<file path="src/rtl/mano_mem_master_if.sv">
`default_nettype none
// +------------------------------------------------------------------------+
// | mano_mem_master_if                                                     |
// | Request port and memory-bus bundle for mano_mem_master.                |
// | Revision: 1.0                                                          |
// +------------------------------------------------------------------------+
interface mano_mem_master_if #(
    parameter int ADDR_WIDTH = 12,
    parameter int DATA_WIDTH = 16
);
    logic                  req;
    logic                  we;
    logic [ADDR_WIDTH-1:0] addr_in;
    logic [DATA_WIDTH-1:0] wdata;
    logic [DATA_WIDTH-1:0] rdata;
    logic                  busy;
    logic                  done;
    logic                  err;
    logic [ADDR_WIDTH-1:0] mem_addr;
    logic                  mem_rd;
    logic                  mem_wr;
    logic [DATA_WIDTH-1:0] mem_din;
    logic [DATA_WIDTH-1:0] mem_dout;

    // Controller side: takes requests, drives the memory.
    modport master (
        input  req, we, addr_in, wdata, mem_dout,
        output rdata, busy, done, err, mem_addr, mem_rd, mem_wr, mem_din
    );

    // Environment side: requester plus the memory itself.
    modport slave (
        output req, we, addr_in, wdata, mem_dout,
        input  rdata, busy, done, err, mem_addr, mem_rd, mem_wr, mem_din
    );
endinterface
`default_nettype wire

</file>
<file path="src/rtl/mano_mem_master.sv">
`default_nettype none
// +------------------------------------------------------------------------+
// | mano_mem_master                                                        |
// | Single-word read/write controller for a 4096x16 async-read memory.     |
// | Option: MANO_WR_VERIFY_EN adds a readback VERIFY cycle after writes.   |
// | Revision: 1.0                                                          |
// +------------------------------------------------------------------------+
module mano_mem_master #(
    parameter int ADDR_WIDTH = 12,
    parameter int DATA_WIDTH = 16
) (
    input  wire logic        clk,
    input  wire logic        rst,
    mano_mem_master_if.master bus
);
    localparam logic [2:0] c_IDLE   = 3'd0;
    localparam logic [2:0] c_READ   = 3'd1;
    localparam logic [2:0] c_WRITE  = 3'd2;
`ifdef MANO_WR_VERIFY_EN
    localparam logic [2:0] c_VERIFY = 3'd3;
`endif
    localparam logic [2:0] c_DONE   = 3'd4;

    logic [2:0]            r_state;
    logic [2:0]            w_state_nxt;
    logic [ADDR_WIDTH-1:0] r_mem_addr;
    logic [DATA_WIDTH-1:0] r_mem_din;
    logic [DATA_WIDTH-1:0] r_rdata;
    logic                  w_busy;
    logic                  w_done;
    logic                  w_mem_rd;
    logic                  w_mem_wr;
    logic                  w_accept;

    assign w_accept = (r_state == c_IDLE) && bus.req;

    always_ff @(posedge clk) begin
        if (rst) begin
            r_state <= c_IDLE;
        end else begin
            r_state <= w_state_nxt;
        end
    end

    always_comb begin
        w_state_nxt = r_state;
        case (r_state)
            c_IDLE:   if (bus.req) w_state_nxt = bus.we ? c_WRITE : c_READ;
            c_READ:   w_state_nxt = c_DONE;
`ifdef MANO_WR_VERIFY_EN
            c_WRITE:  w_state_nxt = c_VERIFY;
            c_VERIFY: w_state_nxt = c_DONE;
`else
            c_WRITE:  w_state_nxt = c_DONE;
`endif
            c_DONE:   w_state_nxt = c_IDLE;
            default:  w_state_nxt = c_IDLE;
        endcase
    end

    always_comb begin
        w_busy   = 1'b0;
        w_done   = 1'b0;
        w_mem_rd = 1'b0;
        w_mem_wr = 1'b0;
        case (r_state)
            c_READ: begin
                w_busy   = 1'b1;
                w_mem_rd = 1'b1;
            end
            c_WRITE: begin
                w_busy   = 1'b1;
                w_mem_wr = 1'b1;
            end
`ifdef MANO_WR_VERIFY_EN
            c_VERIFY: begin
                w_busy   = 1'b1;
                w_mem_rd = 1'b1;
            end
`endif
            c_DONE:  w_done = 1'b1;
            default: ;
        endcase
    end

    // Address and write data stay put after DONE until the next accept.
    always_ff @(posedge clk) begin
        if (rst) begin
            r_mem_addr <= '0;
            r_mem_din  <= '0;
            r_rdata    <= '0;
        end else begin
            if (w_accept) begin
                r_mem_addr <= bus.addr_in;
                r_mem_din  <= bus.wdata;
            end
            if (r_state == c_READ) begin
                r_rdata <= bus.mem_dout;
            end
`ifdef MANO_WR_VERIFY_EN
            if (r_state == c_VERIFY) begin
                r_rdata <= bus.mem_dout;
            end
`endif
        end
    end

`ifdef MANO_WR_VERIFY_EN
    logic r_err;

    // Compare against the latched write word, not the live wdata input.
    always_ff @(posedge clk) begin
        if (rst) begin
            r_err <= 1'b0;
        end else if (w_accept) begin
            r_err <= 1'b0;
        end else if (r_state == c_VERIFY) begin
            r_err <= (bus.mem_dout != r_mem_din);
        end
    end

    assign bus.err = r_err;
`else
    assign bus.err = 1'b0;
`endif

    assign bus.rdata    = r_rdata;
    assign bus.busy     = w_busy;
    assign bus.done     = w_done;
    assign bus.mem_addr = r_mem_addr;
    assign bus.mem_rd   = w_mem_rd;
    assign bus.mem_wr   = w_mem_wr;
    assign bus.mem_din  = r_mem_din;
endmodule
`default_nettype wire

</file>
<file path="src/flat_wrapper.sv">
// flat-port wrapper written by rule: the top's interface ports become plain ports
module mano_mem_master_flat 
#(
    parameter int ADDR_WIDTH = 12,
    parameter int DATA_WIDTH = 16
)
  (clk, rst, bus_req, bus_we, bus_addr_in, bus_wdata, bus_mem_dout, bus_rdata, bus_busy, bus_done, bus_err, bus_mem_addr, bus_mem_rd, bus_mem_wr, bus_mem_din);
  mano_mem_master_if #(.ADDR_WIDTH(ADDR_WIDTH), .DATA_WIDTH(DATA_WIDTH)) bus_i ();
  input  wire logic clk;
  input  wire logic rst;
  input wire logic [$bits(bus_i.req)-1:0] bus_req;
  input wire logic [$bits(bus_i.we)-1:0] bus_we;
  input wire logic [$bits(bus_i.addr_in)-1:0] bus_addr_in;
  input wire logic [$bits(bus_i.wdata)-1:0] bus_wdata;
  input wire logic [$bits(bus_i.mem_dout)-1:0] bus_mem_dout;
  output wire logic [$bits(bus_i.rdata)-1:0] bus_rdata;
  output wire logic [$bits(bus_i.busy)-1:0] bus_busy;
  output wire logic [$bits(bus_i.done)-1:0] bus_done;
  output wire logic [$bits(bus_i.err)-1:0] bus_err;
  output wire logic [$bits(bus_i.mem_addr)-1:0] bus_mem_addr;
  output wire logic [$bits(bus_i.mem_rd)-1:0] bus_mem_rd;
  output wire logic [$bits(bus_i.mem_wr)-1:0] bus_mem_wr;
  output wire logic [$bits(bus_i.mem_din)-1:0] bus_mem_din;
  assign bus_i.req = bus_req;
  assign bus_i.we = bus_we;
  assign bus_i.addr_in = bus_addr_in;
  assign bus_i.wdata = bus_wdata;
  assign bus_i.mem_dout = bus_mem_dout;
  assign bus_rdata = bus_i.rdata;
  assign bus_busy = bus_i.busy;
  assign bus_done = bus_i.done;
  assign bus_err = bus_i.err;
  assign bus_mem_addr = bus_i.mem_addr;
  assign bus_mem_rd = bus_i.mem_rd;
  assign bus_mem_wr = bus_i.mem_wr;
  assign bus_mem_din = bus_i.mem_din;
  mano_mem_master #(.ADDR_WIDTH(ADDR_WIDTH), .DATA_WIDTH(DATA_WIDTH)) u_core (.clk(clk), .rst(rst), .bus(bus_i));
endmodule
</file>
<file path="config.mk">
export PLATFORM = ihp-sg13g2
export DESIGN_NAME = mano_mem_master_flat
export DESIGN_NICKNAME = d
export VERILOG_FILES = /design/src/rtl/mano_mem_master_if.sv /design/src/rtl/mano_mem_master.sv /design/src/flat_wrapper.sv
export SDC_FILE = /design/constraint.sdc
export NUM_CORES = 1
export LEC_CHECK = 0
export ABC_AREA = 1
export CORE_MARGIN = 35
export CORE_UTILIZATION = 45
export CTS_CLUSTER_DIAMETER = 30
export DETAILED_ROUTE_END_ITERATION = 6
export DONT_BUFFER_PORTS = 1
export GPL_ROUTABILITY_DRIVEN = 0
export SYNTH_ARGS = -nofsm -noshare
export SYNTH_HDL_FRONTEND = slang
export SYNTH_SLANG_ARGS = --single-unit
</file>
<file path="constraint.sdc">
create_clock -name clk -period 1.8 [get_ports clk]
set_clock_uncertainty 0.15 [all_clocks]
set_input_delay 0.54 -clock clk [delete_from_list [all_inputs] [get_ports clk]]
set_output_delay 0.54 -clock clk [all_outputs]
set_load 0.005 [all_outputs]
</file>
==> key figures, run 1 <==
GRT
  • Global routing usage on Metal2: 11.51%
  • Metal3 Track Usage GR: 7.902%
  • Global-route wire length before repair: 14,110 µm
  • Initial antenna violation count: 0
  • Gr busiest metal: Metal2
  • Largest net degree at the start of global routing: 30
  • Total grt overflow: 0
  • Grt Metal4 use: 0%
  • Number of global-route vias before repair: 1,812
  • Gr usage total: 4.763%

Yosys
  • Yosys warns: 1
  • Flop and latch count out of synthesis: 47
  • Netlist Area Pre-Place: 0.004278 mm²
  • Register area share after synthesis: 53.82%
  • Mean post-synth cell area: 15.73 µm²
  • Unique cell type count in the Yosys netlist: 18
  • Post-synthesis cell count: 272

Placed design
  • # port buffers: 0
  • Detail Placement HPWL: 8330 µm

Timing
  • Pins over their fanout limit: 0
  • Final worst path period share: 89.13%
  • RSZ-0062 raised after global routing: no
  • Max Slew Vio Count: 0
  • Endpoints failing setup: 0
  • Min cycle time layout: 1.604 ns
  • Max frequency: 623.3 MHz
  • Normalized max-slew margin: 88.94%
  • Worst Tran Pin Value: 0.2773 ns
  • Hold Fails Final Rpt: 0
  • Post-Route Setup TNS: 0 ns

Clock network
  • Clk Latency, worst-skew pair: 0.23 ns
  • Root Driver: buf_4
  • Num CTS Buffers: 9
  • Number of hold buffers added after CTS: 0
  • Max clock buf depth: 2
  • # clock sinks: 47
  • H-tree Lvls: 3
  • Post-CTS Setup Repair Bufs: 0
  • Post-CTS sizing: 0
  • Clock transition at the registers of the reported paths: 0.04 ns
  • TritonCTS clock tree: done

Setup path
  • WP data arrival: 0.91 ns
  • CP Launch Type: register
  • Critical path start-end classification: register to primary output
  • Flop-to-flop setup slack: 0.43 ns
  • Crit. End Element: primary output
  • WP data required: 1.11 ns
  • Crit path max fanout: 8

Routing
  • Final wirelength: 9852 µm
  • Routed Antenna Nets: 0
  • Vias/cell: 5.230
  • 1st-iter DRT viols: 69
  • Iteration count of the initial detailed-routing pass: 4
  • DR DRC count: 0
  • Routed len/inst: 29.85 µm
  • Via count: 1,726

Floorplanning
  • Row count: 25
  • Die area: 0.02806 mm²
  • Initial Utilization: 46.46%
  • Die W: 167.5 µm
  • I/O pin total: 97
  • Tapcell Cnt: 0
  • Core area: 0.009208 mm²
  • Die height: 167.5 µm

Power and ir drop
  • VDD IR-drop max: 0.002598 V
  • P_leak: 296.3 nW
  • Pwr per Cell Area: 453.4 mW/mm²

Flow run
  • MaxCap Viol Count: 0

Hold path
  • Hold Path Class: register to register

Final layout
  • ANT cells: 0
  • Synth-to-layout area growth: 10.31%
  • Util after Layout: 51.25%
  • Fraction of layout instances using a drive strength above 1: 9.394%
  • Final net count: 379
  • Most frequent cells in the layout: 47 x dfrbpq_1, 47 x tiehi, 33 x inv_1

Run status
  • Status: finished, final reports clean
routing by layer:
metal   up-vias  wire (µm)
Metal3       14       4577
Metal5        -          0
Metal4        0         92
Metal1      961          -
Metal2      751       5182
sequential cells by signal, summed over array words and instances, names as in the netlist:
name                 flops
u_core.bus.mem_addr     12
u_core.bus.mem_din      16
u_core.r_state           3
u_core.bus.rdata        16
power by group:
group | switching, mW | total [mW] | internal, mW
Clock | 0.220 | 0.406 | 0.185
Sequential | 0.0408 | 1.54 | 1.50
Combinational | 0.0950 | 0.190 | 0.0949
Total | 0.356 | 2.14 | 1.78
per-stage QoR:
step                      setup slack (ns)  hold WS [ns]  power, mW  area, µm²  std cells
final                               0.1956        0.1878      2.140       4719        330
after CTS                           0.1550        0.1982      2.166       4719        330
after global placement              0.4057        0.1811      1.753       4583        320
after global routing               0.07443        0.1892      2.234       4719        330
after floorplan                     0.3900        0.1467      1.714       4612        318
after detailed placement            0.3472        0.1854      1.758       4583        320
cells in the mapped netlist (all sizes together):
cell type,count,area [µm²]
and3,1,12.70
buf,20,190.5
dfrbpq,47,2302
inv,34,196.0
nand2,28,203.2
nand2b,28,254.0
nand3,1,9.072
nand4,28,304.8
nor2,35,290.3
nor2b,28,254.0
nor3,20,246.8
tiehi,1,7.258
tielo,1,7.258
path summary, 6_finish.rpt:
check / from / end / depth (start not counted)
worst max-delay path: u_core.r_state[0] / bus_mem_rd / 3
worst min register to register: u_core.bus.rdata[15] / u_core.bus.rdata[15] / 2
worst max register to register: u_core.r_state[1] / u_core.bus.mem_din[1] / 6
worst min-delay path: u_core.bus.rdata[15] / u_core.bus.rdata[15] / 2
worst max-delay path, stage by stage, from the launching register on:
cell and delay, ns:
dfrbpq_1 0.22, inv_4 0.04, nor3_2 0.23, buf_2 0.20
cell type report:
cell class              instances  area, µm²
tie cells                      48      348.4
flip-flops and latches         47       2302
multi-input cells             169       1575
clock buffers                   9      130.6
inverters                      34      196.0
fillers                       537       4489
repair buffers                 22      161.5
clock inverters                 1      5.443
kinds of logic (layout without fill, tap and decap cells):
group	count (synthesis)	count (layout)	synth area share, %
flops	47	47	53.82
other cells	2	48	0.3393
buf+inv	54	66	9.033
simple gates	169	169	36.81
No activity file was read; power rests on OpenSTA's default activity.
==> run 2: changes to the inputs <==
==> constraint.sdc (replaced) <==
create_clock -name clk -period 1.61 [get_ports clk]
set_clock_uncertainty 0.15 [all_clocks]
set_input_delay 0.483 -clock clk [delete_from_list [all_inputs] [get_ports clk]]
set_output_delay 0.483 -clock clk [all_outputs]
set_load 0.005 [all_outputs]
==> key figures, run 2 (synthesized netlist as in run 1, its figures left out) <==
Run status
  • Status: finished, final reports clean

Hold path
  • Hold Path Class: input pin to register

Timing
  • Worst Tran Pin Value: 0.2101 ns (-0.06722 ns)
  • Hold Fails Final Rpt: 0 (unchanged)
  • Max frequency: 654.3 MHz
  • Pins over their fanout limit: 0 (unchanged)
  • Endpoints failing setup: 0 (unchanged)
  • Max Slew Vio Count: 0 (unchanged)
  • Post-Route Setup TNS: 0 ns (unchanged)
  • Normalized max-slew margin: 91.62% (+2.7 points)
  • RSZ-0062 raised after global routing: no
  • Final worst path period share: 94.92%
  • Min cycle time layout: 1.528 ns

Final layout
  • Fin cells: 332 (+0.61%)
  • Final net count: 381 (+0.53%)
  • Most frequent cells in the layout: 47 x dfrbpq_1, 47 x tiehi, 33 x inv_1
  • Util after Layout: 51.41% (+0.16 points)
  • Fraction of layout instances using a drive strength above 1: 9.337% (-0.057 points)
  • Fill count: 554 (+3.2%)
  • ANT cells: 0 (unchanged)
  • Synth-to-layout area growth: 10.64%

Clock network
  • Number of hold buffers added after CTS: 0 (unchanged)
  • Num CTS Buffers: 9 (unchanged)
  • # clock sinks: 47 (unchanged)
  • H-tree Lvls: 3 (unchanged)
  • Post-CTS sizing: 0 (unchanged)
  • Max clock buf depth: 2 (unchanged)
  • Post-CTS Setup Repair Bufs: 0 (unchanged)
  • Clock transition at the registers of the reported paths: 0.05 ns (about the same)
  • TritonCTS clock tree: done
  • Root Driver: buf_4
  • Clk Latency, worst-skew pair: 0.23 ns (about the same)

Routing
  • Final wirelength: 9831 µm (-0.21%)
  • Iteration count of the initial detailed-routing pass: 4 (unchanged)
  • Via count: 1,754 (+1.6%)
  • DR DRC count: 0 (unchanged)
  • WL Metal3: 4600 µm (+0.50%)
  • Routed Metal2 length: 5172 µm (-0.19%)
  • Routed len/inst: 29.61 µm (-0.81%)
  • Metal4 WL: 58 µm (-37%)
  • Routed Antenna Nets: 0 (unchanged)
  • Vias/cell: 5.283 (+1.0%)
  • 1st-iter DRT viols: 62 (-10%)

Setup path
  • WP data required: 0.98 ns (-0.13 ns)
  • CP Launch Type: register
  • Critical path start-end classification: register to primary output
  • Crit. End Element: primary output
  • WP data arrival: 0.90 ns (about the same)
  • Crit path max fanout: 7 (-1)

GRT
  • Total grt overflow: 0 (unchanged)
  • Global-route wire length before repair: 14,020 µm (-0.67%)
  • Gr usage total: 4.722% (-0.041 points)
  • Number of global-route vias before repair: 1,781 (-1.7%)
  • Initial antenna violation count: 0 (unchanged)
  • Largest net degree at the start of global routing: 30 (unchanged)

Floorplanning
  • Die W: 167.5 µm (unchanged)
  • I/O pin total: 97 (unchanged)
  • Row count: 25 (unchanged)
  • Die height: 167.5 µm (unchanged)
  • Die area: 0.02806 mm² (unchanged)
  • Core area: 0.009208 mm² (unchanged)
  • Tapcell Cnt: 0 (unchanged)
  • Initial Utilization: 46.46% (unchanged)

Placed design
  • Detail Placement HPWL: 8245 µm (-1.0%)
  • # port buffers: 0 (unchanged)
  • Cell count after placement: 322 (+0.63%)

Power and ir drop
  • Pwr per Cell Area: 506.9 mW/mm² (+12%)
  • Pwr Total: 2.400 mW (+12%)
  • VDD IR-drop max: 0.003106 V (+20%)
  • P_leak: 291.8 nW (-1.5%)

Flow run
  • MaxCap Viol Count: 0 (unchanged)
run 2: path summary, 6_finish.rpt:
path	from	end	slack [ns]	cells after the start
max	u_core.r_state[1]	bus_done	0.08	3
min	bus_we	u_core.r_state[0]	0.15	1
max reg2reg	u_core.r_state[1]	u_core.bus.mem_din[9]	0.29	7
min reg2reg	u_core.bus.rdata[4]	u_core.bus.rdata[4]	0.19	2
run 2: stage by stage:
| stage | area, µm² | hold slack, ns | setup WS, ns |
|---|---|---|---|
| after floorplan | 4612 | 0.1467 | 0.2570 |
| after global placement | 4598 | 0.1809 | 0.3241 |
| after detailed placement | 4598 | 0.1875 | 0.2753 |
| after CTS | 4734 | 0.1430 | 0.06789 |
| after global routing | 4734 | 0.1271 | 0.005495 |
| final | 4734 | 0.1541 | 0.08173 |
run 2: power breakdown:
group / total (mW) / switching (mW) / internal, mW
clock: 0.461 / 0.253 / 0.207
sequential: 1.72 / 0.0449 / 1.68
combinational: 0.214 / 0.107 / 0.107
total: 2.40 / 0.405 / 1.99
run 2: routing by layer:
metal	vias up	share of wire, %	track usage (%)
Metal3	13	47	7.878
Metal1	966	-	-
Metal4	0	0.59	0
Metal2	775	53	11.35
Metal5	-	0	0
run 2: area by class of cell:
cell class                      count  area (µm²)  area share (%)
Inverter                           34       196.0           4.140
Clock inverter                      1       5.443          0.1150
Clock buffer                        9       130.6           2.760
Timing Repair Buffer               24       176.0           3.718
Multi-Input combinational cell    169        1575           33.27
Sequential cell                    47        2302           48.64
Tie cell                           48       348.4           7.359
run 2: worst max-delay path, stage by stage (launching register included):
cell and delay [ns]:
dfrbpq_1 0.19, inv_1 0.11, buf_1 0.17, and3_1 0.20
